$ cat src/rtl/fetch_queue.sv
// In-order instruction prefetch queue between imem and decode; flushes on redirect.
// Define FETCHQ_BYPASS_EN to forward a response straight to the decode outputs when the queue is empty.

module fetch_queue_chk #(
  parameter int PTR_W  = 3,
  parameter int DROP_W = 4,
  parameter int DEPTH  = 4
) (
  input logic             clk,
  input logic             rst_n,
  input logic             imem_valid,
  input logic [PTR_W-1:0] alloc,
  input logic [PTR_W-1:0] fill,
  input logic [PTR_W-1:0] head,
  input logic [DROP_W-1:0] drop
);
  logic [PTR_W-1:0] pending_s;
  logic [PTR_W-1:0] occ_s;

  assign pending_s = alloc - fill;
  assign occ_s     = alloc - head;

  a_resp_outstanding: assert property (@(posedge clk) disable iff (!rst_n)
    imem_valid |-> (pending_s != '0 || drop != '0));

  a_occ_bound: assert property (@(posedge clk) disable iff (!rst_n)
    occ_s <= PTR_W'(DEPTH));
endmodule

module fetch_queue #(
  parameter int              DEPTH  = 4,
  parameter int              ADDR_W = 16,
  parameter int              XLEN   = 32,
  parameter logic [XLEN-1:0] BOOT   = 32'h0
) (
  input  logic                         clk,
  input  logic                         rst_n,
  input  logic                         redirect,
  input  logic [XLEN-1:0]              redirect_pc,
  output logic [ADDR_W-1:0]            imem_addr,
  output logic                         imem_oe,
  input  logic                         imem_ready,
  input  logic [31:0]                  imem_rdata,
  input  logic                         imem_valid,
  output logic                         inst_valid,
  output logic [31:0]                  inst,
  output logic [XLEN-1:0]              inst_pc,
  input  logic                         inst_ready,
  output logic [$clog2(DEPTH+1)-1:0]   occupancy
);
  localparam int IDX_W  = $clog2(DEPTH);
  localparam int PTR_W  = IDX_W + 1;
  localparam int DROP_W = $clog2(2*DEPTH) + 1;
  localparam int OCC_W  = $clog2(DEPTH+1);

  logic [PTR_W-1:0]  alloc_r, fill_r, head_r;
  logic [DROP_W-1:0] drop_r;
  logic [XLEN-1:0]   fpc_r;
  logic [XLEN-1:0]   pc_mem_r   [DEPTH];
  logic [31:0]       inst_mem_r [DEPTH];

  logic [PTR_W-1:0]  occ_s, pend_s;
  logic [DROP_W-1:0] in_use_s;
  logic              drop_zero_s, empty_s, fire_s, fill_s, discard_s, consume_s;
  logic [IDX_W-1:0]  head_idx_s;

  assign occ_s       = alloc_r - head_r;
  assign pend_s      = alloc_r - fill_r;
  assign in_use_s    = DROP_W'(occ_s) + drop_r;
  assign drop_zero_s = (drop_r == '0);
  assign empty_s     = (head_r == fill_r);
  assign head_idx_s  = head_r[IDX_W-1:0];

  // Stale responses are counted in in_use_s so drop can never exceed DEPTH.
  assign imem_oe   = rst_n && !redirect && (in_use_s < DROP_W'(DEPTH));
  assign imem_addr = fpc_r[ADDR_W-1:0];
  assign fire_s    = imem_oe && imem_ready;
  assign fill_s    = imem_valid && !redirect && drop_zero_s;
  assign discard_s = imem_valid && !redirect && !drop_zero_s;
  assign occupancy = OCC_W'(occ_s);
  assign inst_pc   = pc_mem_r[head_idx_s];

`ifdef FETCHQ_BYPASS_EN
  logic byp_s;
  assign byp_s      = rst_n && empty_s && imem_valid && drop_zero_s;
  assign inst_valid = !empty_s || byp_s;
  assign inst       = byp_s ? imem_rdata : inst_mem_r[head_idx_s];
`else
  assign inst_valid = !empty_s;
  assign inst       = inst_mem_r[head_idx_s];
`endif

  assign consume_s = inst_valid && inst_ready && !redirect;

  // Pointer, drop counter, fetch PC and entry storage update.
  always_ff @(posedge clk or negedge rst_n) begin
    if (!rst_n) begin
      alloc_r <= '0;
      fill_r  <= '0;
      head_r  <= '0;
      drop_r  <= '0;
      fpc_r   <= BOOT;
      for (int i = 0; i < DEPTH; i++) begin
        pc_mem_r[i]   <= '0;
        inst_mem_r[i] <= 32'h0;
      end
    end else if (redirect) begin
      fpc_r  <= redirect_pc & {{(XLEN-1){1'b1}}, 1'b0};
      head_r <= alloc_r;
      fill_r <= alloc_r;
      drop_r <= drop_r + DROP_W'(pend_s) - DROP_W'(imem_valid);
    end else begin
      if (fire_s) begin
        pc_mem_r[alloc_r[IDX_W-1:0]] <= fpc_r;
        alloc_r <= alloc_r + PTR_W'(1);
        fpc_r   <= fpc_r + XLEN'(32'd4);
      end
      if (fill_s) begin
        inst_mem_r[fill_r[IDX_W-1:0]] <= imem_rdata;
        fill_r <= fill_r + PTR_W'(1);
      end
      if (discard_s) begin
        drop_r <= drop_r - DROP_W'(1);
      end
      if (consume_s) begin
        head_r <= head_r + PTR_W'(1);
      end
    end
  end

  fetch_queue_chk #(.PTR_W(PTR_W), .DROP_W(DROP_W), .DEPTH(DEPTH)) u_chk (
    .clk        (clk),
    .rst_n      (rst_n),
    .imem_valid (imem_valid),
    .alloc      (alloc_r),
    .fill       (fill_r),
    .head       (head_r),
    .drop       (drop_r)
  );
endmodule

$ cat config.mk
export PLATFORM = ihp-sg13g2
export DESIGN_NAME = fetch_queue
export DESIGN_NICKNAME = d
export VERILOG_FILES = /design/src/rtl/fetch_queue.sv
export SDC_FILE = /design/constraint.sdc
export NUM_CORES = 1
export LEC_CHECK = 0
export ABC_CLOCK_PERIOD_IN_PS = 5300
export BUFFER_PORTS_ARGS = -buffer_cell sg13g2_buf_2
export CAP_MARGIN = 5
export CELL_PAD_IN_SITES_DETAIL_PLACEMENT = 0
export CELL_PAD_IN_SITES_GLOBAL_PLACEMENT = 1
export CORE_MARGIN = 22
export CORE_UTILIZATION = 40
export DETAILED_ROUTE_END_ITERATION = 12
export PLACE_DENSITY_LB_ADDON = 0.1
export SLEW_MARGIN = 30
export SYNTH_ARGS = -nofsm -noshare
export SYNTH_HDL_FRONTEND = slang
export SYNTH_SLANG_ARGS = --single-unit
$ cat constraint.sdc
create_clock -name clk -period 5.3 [get_ports clk]
set_clock_uncertainty 0.2 [all_clocks]
set_input_delay 0.795 -clock clk [delete_from_list [all_inputs] [get_ports clk]]
set_output_delay 0.795 -clock clk [all_outputs]
set_load 0.005 [all_outputs]
== Word level (Yosys, flattened, before mapping) ==
Index checks and enable logic that the tools add are counted.
Word-level totals
  output and inout port bits: 85
  register bits after elaboration: 301
  input port bits: 70
Operators by class
  reduce and logical (&&, ||, !) cells: 20
  $lt $le $gt $ge: 6
  bitwise gates (word level): 4
  $add $sub $neg: 10
  equal/unequal tests: 1
  muxes and demuxes: 20
Operator list (number)
  bitwise mux 128 bit: 2
  2-to-1 mux 32 bit: 8
  binary-select mux 32 bit (select 2 bit): 2
  demux 32 bit (select 2 bit): 2
  adder 32 x 3 -> 32 bit (second input constant): 1
  2-to-1 mux 3 bit: 4
  logical AND 1 bit: 10
  adder 3 x 1 -> 3 bit (second input constant): 3
  greater-or-equal comparator 3 bit (second input constant): 3
  NOT 2 -> 3 bit: 3
  2-to-1 mux 4 bit: 2
  nonzero test 2 bit: 4
  less-than comparator 3 x 1 -> 1 bit (second input constant): 2
  subtractor 3 bit: 2
  adder 3 x 4 -> 4 bit: 1
  adder 4 x 3 -> 4 bit: 1
  zero test 4 bit: 1
  less-than comparator 4 x 3 -> 1 bit (second input constant): 1
  AND reduction 2 bit: 2
  subtractor 4 x 1 -> 4 bit: 1
  subtractor 4 x 1 -> 4 bit (second input constant): 1
  == test 3 bit: 1
  zero test 1 bit: 3
  NOT 1 bit: 1

== Longest topological paths before layout ==
Gate-level depths: netlist of the first run.
  depth in word-level cells: 7
  gate-level depth with buffers: 12
  depth with buffers taken out: 7

== Least setup slack after synthesis of the first run ==
OpenSTA, ideal clock, no wires.
  path kind: in2out
  start: input redirect
  end: output imem_oe
  data arrival time: 1.440 ns
  slack: 2.865 ns
  required time: 4.305 ns
  stages on the path: 5
  cells stage by stage: buf_1 buf_1 buf_1 buf_1 nor2_1
On the way
  cells in the longest elaborated chain, start to end: 3
RTL lines
  start: declaration: RTL line 38  | input logic redirect,
  zero test 1 bit: RTL line 75  | assign imem_oe = rst_n && !redirect && (in_use_s < DROP_W'(DEPTH));
  logical AND 1 bit (2 in series): RTL line 75
  end: declaration: RTL line 41  | output logic imem_oe,
No other way between the ends.

== Worst setup path in the final report of the first run ==
  start: register head_r[0]
  end: output inst_pc[7]
On the way
  cells in the longest elaborated chain, start to end: 4
RTL lines
  start: declaration: RTL line 56  | logic [PTR_W-1:0] alloc_r, fill_r, head_r;
  start signal: assignment: RTL line 109  | head_r <= alloc_r;
  start signal: assignment: RTL line 126  | head_r <= head_r + PTR_W'(1);
  NOT 2 -> 3 bit (not written as such): RTL line 81  | assign inst_pc = pc_mem_r[head_idx_s];
  binary-select mux 32 bit (select 2 bit): RTL line 81
  2-to-1 mux 32 bit (not written as such) (2 in series): RTL line 81
  end: declaration: RTL line 47  | output logic [XLEN-1:0] inst_pc,
No other way between the ends. The select of a mux whose other input is x is not followed.

==> results of run 1 <==
[area by class of cell]
type | instances | share of cell area
flip-flops and latches | 296 | 0.489
multi-input cells | 660 | 0.356
repair buffers | 302 | 0.0832
clock buffers | 49 | 0.0684
inverters | 13 | 0.00239
tie cells | 2 | 0.000490
[state kept, by name, indices dropped and copies added, names as in the netlist]
name,count
fill_r,3
head_r,3
fpc_r,31
alloc_r,3
drop_r,4
pc_mem_r,124
inst_mem_r,128
[where the power goes]
part	internal (mW)	switching, mW
clock	1.22	0.655
sequential	4.06	0.277
combinational	1.25	0.845
total	6.53	1.78
[cell usage in the layout (no fill, tap or decap), types with 8 or more instances in the layout]
master | Yosys | final
o21ai_1 | 39 | 39
nor2b_1 | 30 | 30
dfrbpq_1 | 296 | 296
buf_2 | 13 | 151
buf_16 | 1 | 40
or4_1 | 26 | 26
xnor2_1 | 23 | 23
inv_1 | 13 | 13
buf_1 | 99 | 151
nand3_1 | 42 | 42
mux2_1 | 257 | 257
a21oi_1 | 15 | 15
buf_8 | 13 | 9
mux4_1 | 63 | 63
nor4_1 | 8 | 8
nand2_1 | 52 | 52
or2_1 | 9 | 9
nor2_1 | 23 | 23
[worst reg2reg max path, stage by stage (launching register included)]
cell and delay, ps:
dfrbpq_1 200, buf_1 250, inv_1 150, o21ai_1 120, a22oi_1 240, buf_1 190
nor3_2 110, a221oi_1 250, nor4_2 490, buf_1 270, buf_1 280, mux2_1 220
[cell usage after synthesis]
cell type	instances	area (µm²)
nand3_1	42	381
and3_1	7	88.9
nand2_1	52	377
and4_1	7	102
buf_1	99	719
nor3_1	6	54.4
or3_1	5	63.5
mux2_1	257	4660
nand2b_1	7	63.5
nor4_1	8	87.1
tielo	1	7.26
and2_1	5	45.4
buf_4	2	29.0
buf_2	13	118
xnor2_1	23	334
nand2b_2	1	14.5
nor2b_1	30	272
mux4_1	63	2400
dfrbpq_1	296	14500
o21ai_1	39	354
buf_16	1	45.4
nor3_2	2	32.7
a21o_1	3	38.1
buf_8	13	307
nand4_1	7	76.2
nor2_1	23	167
a21oi_1	15	136
a22oi_1	4	43.4
a221oi_1	4	58.1
nor4_2	6	131
or2_1	9	81.6
nand3b_1	4	50.8
inv_1	13	70.8
xor2_1	5	72.6
or4_1	26	377
[logic make-up (layout without fill, tap and decap cells)]
kind of cell	after synthesis	in the layout	share of synthesized area
buffers and inverters	141	364	0.0489
DFF	296	296	0.550
muxes	320	320	0.268
other	1	2	0.000275
AOI/OAI and AO/OA	65	65	0.0239
and+or+nand+nor	247	247	0.0935
xor gates and xnor gates	28	28	0.0154
[worst max-delay path by stage]
stage,from,to,slack [ps]
final,head_r[0]$_DFFE_PN0P_,inst_pc[7],1860
after CTS,head_r[0]$_DFFE_PN0P_,inst_pc[7],1730
after detailed placement,rst_n,pc_mem_r[50]$_DFFE_PN0P_,2060
after floorplan,redirect,imem_oe,2860
after global routing,head_r[0]$_DFFE_PN0P_,inst_pc[7],1600
after global placement,head_r[0]$_DFFE_PN0P_,inst_pc[7],2090
[metal layers]
| layer | vias up | share of wire | GRT usage |
|---|---|---|---|
| Metal5 | - | 0 | 0 |
| Metal4 | 0 | 0.0036 | 0 |
| Metal3 | 39 | 0.47 | 0.123 |
| Metal2 | 4186 | 0.53 | 0.172 |
| Metal1 | 4694 | - | - |
[through the flow]
stage          hold WS, ps  utilization  worst slack, ps  total power, mW  cell area [µm²]
6_report               114        0.457             1860             8.31            29600
5_1_grt                122        0.457             1600             8.69            29600
4_1_cts                117        0.457             1730             8.40            29600
3_5_place_dp           110        0.425             2060             6.52            27600
3_3_place_gp           108        0.425             2090             6.50            27600
2_1_floorplan         98.5            -             2860             5.88            26400
==> flow_metrics.env, run 1 <==
export IMPL_num_rows=67
export IMPL_grt_remaining_overflow=0
export IMPL_cts_tree="built"
export IMPL_antenna_found_initial=0
export IMPL_layout_cells_non_filler=1322
export IMPL_status="complete, no violations"
export IMPL_well_tap_count=0
export IMPL_synth_cell_types=35
export IMPL_drt_iter0_drc=367
export IMPL_routedWlPerCell_um=37.7
export IMPL_drive_above_1_share=0.158
export IMPL_h_tree_depth=3
export IMPL_via_per_inst=6.75
export IMPL_cellPowerDensity_nw_per_um2=280
export IMPL_synth_cells=1098
export IMPL_crit_fanout=8
export IMPL_die_h_um=301
export IMPL_yosys_register_bits=296
export IMPL_cp_cell_sequence="buf_1 -> buf_1 -> buf_1 -> buf_1 -> mux4_1 -> buf_2"
export IMPL_path_buf_inv=5
export IMPL_relSlewSlack=0.728
export IMPL_arrival_ps=2450
export IMPL_fin_crit_ps=3440
export IMPL_ir_drop_uv=3530
export IMPL_max_freq_mhz=290
export IMPL_fill_cells=3611
export IMPL_portBuffers=151
export IMPL_end_kind="primary output"
export IMPL_ios=155
export IMPL_cp_common_cell="buf_1"
export IMPL_wl_metal4_um=181
export IMPL_wl_metal2_mm=26.3
export IMPL_drt_pass1_iterations=4
export IMPL_worstSetupPathDepth=6
export IMPL_dp_cells=1273
export IMPL_critPathKind="register to primary output"
export IMPL_cts_root_buf="buf_8"
export IMPL_yosys_warnings=1
export IMPL_whs_endpoint="inst_mem_r[15]$_DFFE_PN0P_"
export IMPL_cts_resized=0
export IMPL_crit_slowest_cell="buf_1"
export IMPL_tightest_slew_ps=681
export IMPL_dieArea_um2=90400
export IMPL_cpPeakStageDelay_ps=460
export IMPL_grt_pass1_vias=10100
export IMPL_dp_hpwl_mm=37.2
export IMPL_r2r_cells=11
export IMPL_critPathTopFamily="buffers and inverters"
export IMPL_drv_slew=0
export IMPL_nets=1391
export IMPL_die_w_um=301
export IMPL_clock_path_buffers=3
export IMPL_vias=8919
export IMPL_holdPathStages=1
export IMPL_finalCritPeriodShare=0.650
export IMPL_hold_viol=0
export IMPL_cts_setup_buffers=0
export IMPL_wl_metal3_mm=23.5
export IMPL_clock_latency_ps=310
export IMPL_reg2reg_to="pc_mem_r[55]$_DFFE_PN0P_"
export IMPL_grt_util_all_layers=0.0725
export IMPL_drv_fanout=0
export IMPL_min_from="inst_mem_r[15]$_DFFE_PN0P_"
export IMPL_final_setup_viol_count=0
export IMPL_finalSetupTns_ps=0
export IMPL_timing_rr_start="head_r[1]$_DFFE_PN0P_"
export IMPL_wl_mm=49.9
export IMPL_drc=0
export IMPL_grt_pass1_wl_mm=75.8
export IMPL_diodes=0
export IMPL_core_um2=64900
export IMPL_rsz0062_at_grt="false"
export IMPL_synth_area_um2=26400
export IMPL_start_kind="register"
export IMPL_ys_seq_area_frac=0.550
export IMPL_initial_utilization=0.406
export IMPL_synth_avg_cell_area_um2=24.0
export IMPL_rrSetupSlack_ps=2190
export IMPL_place_gp_congestion=0.514
export IMPL_p_leak_nw=2410
export IMPL_hold_class="register to register"
export IMPL_required_ps=4300
export IMPL_multiInputGateArea_um2=10600
export IMPL_clock_sinks=296
export IMPL_cts_hold_buf=0
export IMPL_cts_made_buffers=46
export IMPL_drv_cap=0
export IMPL_clkTransAtPathRegs_ps=30
export IMPL_syn_to_final_growth_pct=12.5
export IMPL_seq_area_um2=14500
export IMPL_antenna_left=0
export IMPL_grt_max_degree=9
No activity file was read; power rests on OpenSTA's default activity.
==> inputs of run 2 (changes only) <==
--- a/config.mk
+++ b/config.mk
@@ -5,7 +5,7 @@
 export SDC_FILE = /design/constraint.sdc
 export NUM_CORES = 1
 export LEC_CHECK = 0
-export ABC_CLOCK_PERIOD_IN_PS = 5300
+export ABC_CLOCK_PERIOD_IN_PS = 2820
 export BUFFER_PORTS_ARGS = -buffer_cell sg13g2_buf_2
 export CAP_MARGIN = 5
 export CELL_PAD_IN_SITES_DETAIL_PLACEMENT = 0
==> constraint.sdc (replaced) <==
create_clock -name clk -period 2.82 [get_ports clk]
set_clock_uncertainty 0.2 [all_clocks]
set_input_delay 0.423 -clock clk [delete_from_list [all_inputs] [get_ports clk]]
set_output_delay 0.423 -clock clk [all_outputs]
set_load 0.005 [all_outputs]
==> flow_metrics.env, run 2 (synthesis gave the netlist of run 1 again) <==
export IMPL_rsz0062_at_grt="false"
export IMPL_clkTransAtPathRegs_ps=30
export IMPL_ir_drop_uv=6470
export IMPL_routedWlPerCell_um=37.3
export IMPL_dp_hpwl_mm=37.5
export IMPL_arrival_ps=2000
export IMPL_r2r_cells=11
export IMPL_fin_crit_ps=2620
export IMPL_h_tree_depth=3
export IMPL_wl_mm=49.9
export IMPL_wl_metal2_mm=26.1
export IMPL_tightest_slew_ps=491
export IMPL_whs_endpoint="fpc_r[2]$_DFFE_PN0P_"
export IMPL_required_ps=2200
export IMPL_portBuffers=151
export IMPL_antenna_found_initial=0
export IMPL_drv_fanout=0
export IMPL_cts_tree="built"
export IMPL_postPlaceCellArea_um2=27700
export IMPL_cellPowerDensity_nw_per_um2=525
export IMPL_clock_latency_ps=310
export IMPL_cp_cell_sequence="buf_1 -> buf_1 -> buf_1 -> mux4_1 -> buf_2"
export IMPL_finalSetupTns_ps=0
export IMPL_reg2reg_to="pc_mem_r[10]$_DFFE_PN0P_"
export IMPL_clock_sinks=296
export IMPL_drv_cap=0
export IMPL_power_mw=15.6
export IMPL_finalCritPeriodShare=0.929
export IMPL_grt_util_all_layers=0.0718
export IMPL_p_leak_nw=2400
export IMPL_final_common_cell="dfrbpq_1"
export IMPL_drv_slew=0
export IMPL_critPathKind="register to primary output"
export IMPL_grt_pass1_wl_mm=75.3
export IMPL_crit_fanout=8
export IMPL_antenna_left=0
export IMPL_core_um2=64900
export IMPL_die_w_um=301
export IMPL_layout_cells_non_filler=1337
export IMPL_end_kind="primary output"
export IMPL_drive_above_1_share=0.170
export IMPL_drt_iter0_drc=364
export IMPL_wl_metal3_mm=23.5
export IMPL_ios=155
export IMPL_dieArea_um2=90400
export IMPL_num_rows=67
export IMPL_utilization=0.459
export IMPL_largest_reg_flops=128
export IMPL_timing_rr_start="head_r[0]$_DFFE_PN0P_"
export IMPL_top_regs="inst_mem_r: 128 flops, pc_mem_r: 124 flops, fpc_r: 31 flops"
export IMPL_grt_remaining_overflow=0
export IMPL_cts_made_buffers=46
export IMPL_final_cell_mix="296 x dfrbpq_1, 257 x mux2_1, 169 x buf_2, 148 x buf_1, 63 x mux4_1"
export IMPL_start_kind="register"
export IMPL_grt_pass1_vias=10100
export IMPL_status="complete, no violations"
export IMPL_cpPeakStageDelay_ps=320
export IMPL_dp_cells=1287
export IMPL_syn_to_final_growth_pct=13.0
export IMPL_grt_max_degree=9
export IMPL_clock_path_buffers=3
export IMPL_cp_common_cell="buf_1"
export IMPL_crit_slowest_cell="dfrbpq_1"
export IMPL_final_setup_viol_count=0
export IMPL_top_register="inst_mem_r"
export IMPL_wl_metal4_um=300
export IMPL_place_gp_congestion=0.513
export IMPL_max_freq_mhz=382
export IMPL_fin_area_um2=29800
export IMPL_rrSetupSlack_ps=270
export IMPL_holdPathStages=3
export IMPL_die_h_um=301
export IMPL_drc=0
export IMPL_nets=1406
export IMPL_highest_layer="Metal4"
export IMPL_hold_viol=0
export IMPL_well_tap_count=0
export IMPL_min_from="redirect_pc[2]"
export IMPL_relSlewSlack=0.804
export IMPL_diodes=0
export IMPL_via_per_inst=6.73
export IMPL_cts_hold_buf=0
export IMPL_vias=8997
export IMPL_initial_utilization=0.406
export IMPL_hold_class="input pin to register"
export IMPL_drt_pass1_iterations=6
export IMPL_cts_root_buf="buf_8"
## run 2: how the worst max path moves through the flow
stage                                 startpoint                       end  slack (ps)
final                      head_r[0]$_DFFE_PN0P_                  inst[17]         200
after global routing       head_r[0]$_DFFE_PN0P_                   imem_oe          10
after CTS                  head_r[1]$_DFFE_PN0P_                   inst[9]          80
after detailed placement   head_r[0]$_DFFE_PN0P_   pc_mem_r[6]$_DFFE_PN0P_         260
after global placement     head_r[0]$_DFFE_PN0P_                   inst[7]         310
after floorplan           alloc_r[1]$_DFFE_PN0P_  pc_mem_r[12]$_DFFE_PN0P_         760
## run 2: worst max-delay path: cells and delay by family, from the launching register on
family,cells,cell delay (ps)
muxes,1,320
buffers and inverters,4,1050
DFF,1,320
## run 2: layout make-up
| cell class | instances | area (µm²) |
|---|---|---|
| timing repair buffer | 317 | 2610 |
| tie | 2 | 14.5 |
| clock buffer | 49 | 2030 |
| fill | 3627 | 35100 |
| inverter | 13 | 70.8 |
| sequential | 296 | 14500 |
| multi-input combinational | 660 | 10600 |
## run 2: per-stage QoR
step | hold WS, ps | worst slack, ps
6_report | 90.5 | 199
5_1_grt | 37.2 | 9.58
4_1_cts | 51.4 | 79.1
3_5_place_dp | 109 | 257
3_3_place_gp | 108 | 306
2_1_floorplan | 98.5 | 757
## run 2: timing repair
action,4_1_cts,5_1_grt
pin swaps,1,0
setup endpoints to repair,9,8
setup buffers,1,0
resized for setup,1,2
## run 2: per-layer routing
metal / vias to the layer above / GRT usage
Metal1: 4728 / -
Metal2: 4212 / 0.169
Metal3: 57 / 0.123
Metal4: 0 / 0
Metal5: - / 0
## run 2: where the power goes
part           internal [mW]  switching (mW)  total, mW
logic                   2.36            1.58       3.95
clock network           2.29            1.23       3.52
registers               7.64           0.546       8.18
total                   12.3            3.36       15.6
==> inputs of run 3 (changes only) <==
--- a/config.mk
+++ b/config.mk
@@ -8,12 +8,13 @@
 export ABC_CLOCK_PERIOD_IN_PS = 2820
 export BUFFER_PORTS_ARGS = -buffer_cell sg13g2_buf_2
 export CAP_MARGIN = 5
-export CELL_PAD_IN_SITES_DETAIL_PLACEMENT = 0
-export CELL_PAD_IN_SITES_GLOBAL_PLACEMENT = 1
+export CELL_PAD_IN_SITES_DETAIL_PLACEMENT = 2
+export CELL_PAD_IN_SITES_GLOBAL_PLACEMENT = 2
 export CORE_MARGIN = 22
-export CORE_UTILIZATION = 40
+export CORE_UTILIZATION = 39
 export DETAILED_ROUTE_END_ITERATION = 12
 export PLACE_DENSITY_LB_ADDON = 0.1
+export SETUP_SLACK_MARGIN = 0.2
 export SLEW_MARGIN = 30
 export SYNTH_ARGS = -nofsm -noshare
 export SYNTH_HDL_FRONTEND = slang
==> flow_metrics.env, run 3 (synthesis gave the netlist of run 1 again) <==
export IMPL_start_kind="register"
export IMPL_portBuffers=151
export IMPL_drt_iter0_drc=333
export IMPL_cts_hold_buf=0
export IMPL_core_um2=66700
export IMPL_clkTransAtPathRegs_ps=30
export IMPL_finalSetupTns_ps=0
export IMPL_rrSetupSlack_ps=400
export IMPL_drive_above_1_share=0.180
export IMPL_diodes=0
export IMPL_well_tap_count=0
export IMPL_holdPathStages=3
export IMPL_finalCritPeriodShare=0.865
export IMPL_place_gp_congestion=0.525
export IMPL_p_leak_nw=2470
export IMPL_drv_slew=0
export IMPL_fill_cells=3972
export IMPL_timing_rr_start="alloc_r[1]$_DFFE_PN0P_"
export IMPL_rsz0062_at_grt="true"
export IMPL_num_rows=68
export IMPL_whs_endpoint="fpc_r[2]$_DFFE_PN0P_"
export IMPL_clock_path_buffers=3
export IMPL_grt_util_all_layers=0.0757
export IMPL_grt_remaining_overflow=0
export IMPL_drt_pass1_iterations=4
export IMPL_cts_made_buffers=46
export IMPL_final_cell_mix="296 x dfrbpq_1, 257 x mux2_1, 184 x buf_2, 156 x buf_1, 63 x mux4_1"
export IMPL_grt_pass1_wl_mm=82.0
export IMPL_nets=1432
export IMPL_drv_cap=0
export IMPL_multiInputGateArea_um2=10600
export IMPL_r2r_cells=11
export IMPL_required_ps=2200
export IMPL_top_regs="inst_mem_r: 128 flops, pc_mem_r: 124 flops, fpc_r: 31 flops"
export IMPL_ios=155
export IMPL_fin_crit_ps=2440
export IMPL_wl_mm=54.2
export IMPL_end_kind="primary output"
export IMPL_ir_drop_uv=5270
export IMPL_drv_fanout=0
export IMPL_cts_root_buf="buf_8"
export IMPL_critPathKind="register to primary output"
export IMPL_die_h_um=304
export IMPL_reg2reg_to="pc_mem_r[82]$_DFFE_PN0P_"
export IMPL_final_setup_viol_count=0
export IMPL_final_common_cell="dfrbpq_1"
export IMPL_tightest_slew_ps=383
export IMPL_max_freq_mhz=410
export IMPL_dp_hpwl_mm=40.8
export IMPL_h_tree_depth=3
export IMPL_via_per_inst=6.79
export IMPL_clock_sinks=296
export IMPL_cellPowerDensity_nw_per_um2=528
export IMPL_antenna_left=0
export IMPL_utilization=0.450
export IMPL_syn_to_final_growth_pct=13.9
export IMPL_routedWlPerCell_um=39.7
export IMPL_arrival_ps=1820
export IMPL_clock_latency_ps=310
export IMPL_drc=0
export IMPL_largest_reg_flops=128
export IMPL_antenna_found_initial=0
export IMPL_relSlewSlack=0.847
export IMPL_initial_utilization=0.395
export IMPL_grt_pass1_vias=10600
export IMPL_min_from="redirect_pc[2]"
export IMPL_dieArea_um2=92400
export IMPL_status="complete, no violations"
export IMPL_vias=9257
export IMPL_top_register="inst_mem_r"
export IMPL_grt_max_degree=9
export IMPL_crit_fanout=6
export IMPL_seq_area_um2=14500
export IMPL_hold_class="input pin to register"
export IMPL_cts_tree="built"
export IMPL_die_w_um=304
export IMPL_hold_viol=0
[run 3: changes by cell type in the layout (fill, tap and decap cells not counted), sizes merged]
cell and delta:
buf +26
[run 3: routing by layer]
metal	up-vias	track usage	share of wire	routed length, µm
Metal1	4802	-	-	-
Metal2	4421	0.181	0.53	28900
Metal3	30	0.127	0.46	25200
Metal4	4	0	0.0018	98
Metal5	-	0	0.00061	33
[run 3: what timing repair did]
| item | in CTS | in global routing |
|---|---|---|
| endpoints found under the setup margin | 59 | 92 |
| pin swaps | 2 | 2 |
| gates resized for setup | 11 | 7 |
| setup buffers | 4 | 14 |
[run 3: how the worst max path moves through the flow]
stage / startpoint / endpoint / slack (ps)
4_1_cts: alloc_r[1]$_DFFE_PN0P_ / imem_oe / 170
2_1_floorplan: alloc_r[1]$_DFFE_PN0P_ / pc_mem_r[12]$_DFFE_PN0P_ / 760
3_5_place_dp: alloc_r[0]$_DFFE_PN0P_ / pc_mem_r[114]$_DFFE_PN0P_ / 130
6_report: alloc_r[0]$_DFFE_PN0P_ / imem_oe / 380
5_1_grt: alloc_r[1]$_DFFE_PN0P_ / occupancy[1] / 160
3_3_place_gp: alloc_r[0]$_DFFE_PN0P_ / pc_mem_r[104]$_DFFE_PN0P_ / 200
[run 3: power by group]
part / internal (mW) / switching, mW
clock network: 2.29 / 1.23
registers: 7.64 / 0.534
logic: 2.45 / 1.72
total: 12.4 / 3.49
[run 3: layout make-up]
| cell class | instances | area share |
|---|---|---|
| repair buffers | 343 | 0.0950 |
| tie cells | 2 | 0.000483 |
| multi-input cells | 660 | 0.352 |
| clock buffers | 49 | 0.0675 |
| inverters | 13 | 0.00236 |
| flip-flops and latches | 296 | 0.483 |
[run 3: through the flow]
step           cell area (µm²)  setup slack (ps)  std cells  hold slack (ps)  power [mW]
2_1_floorplan            26400               757       1099             98.5        11.1
3_3_place_gp             27800               198       1296              108        12.3
3_5_place_dp             27800               127       1296              109        12.3
4_1_cts                  29900               169       1349             39.3        15.9
5_1_grt                  30000               160       1363             25.1        16.6
6_report                 30000               380       1363             82.0        15.9
[run 3: worst max-delay path, stage by stage, from the launching register on]
cell	delay (ps)
dfrbpq_1	230
nand2b_2	180
a21o_1	130
a22oi_1	160
buf_1	170
xnor2_1	90
a221oi_1	210
buf_2	160
nor2_1	80
buf_2	100
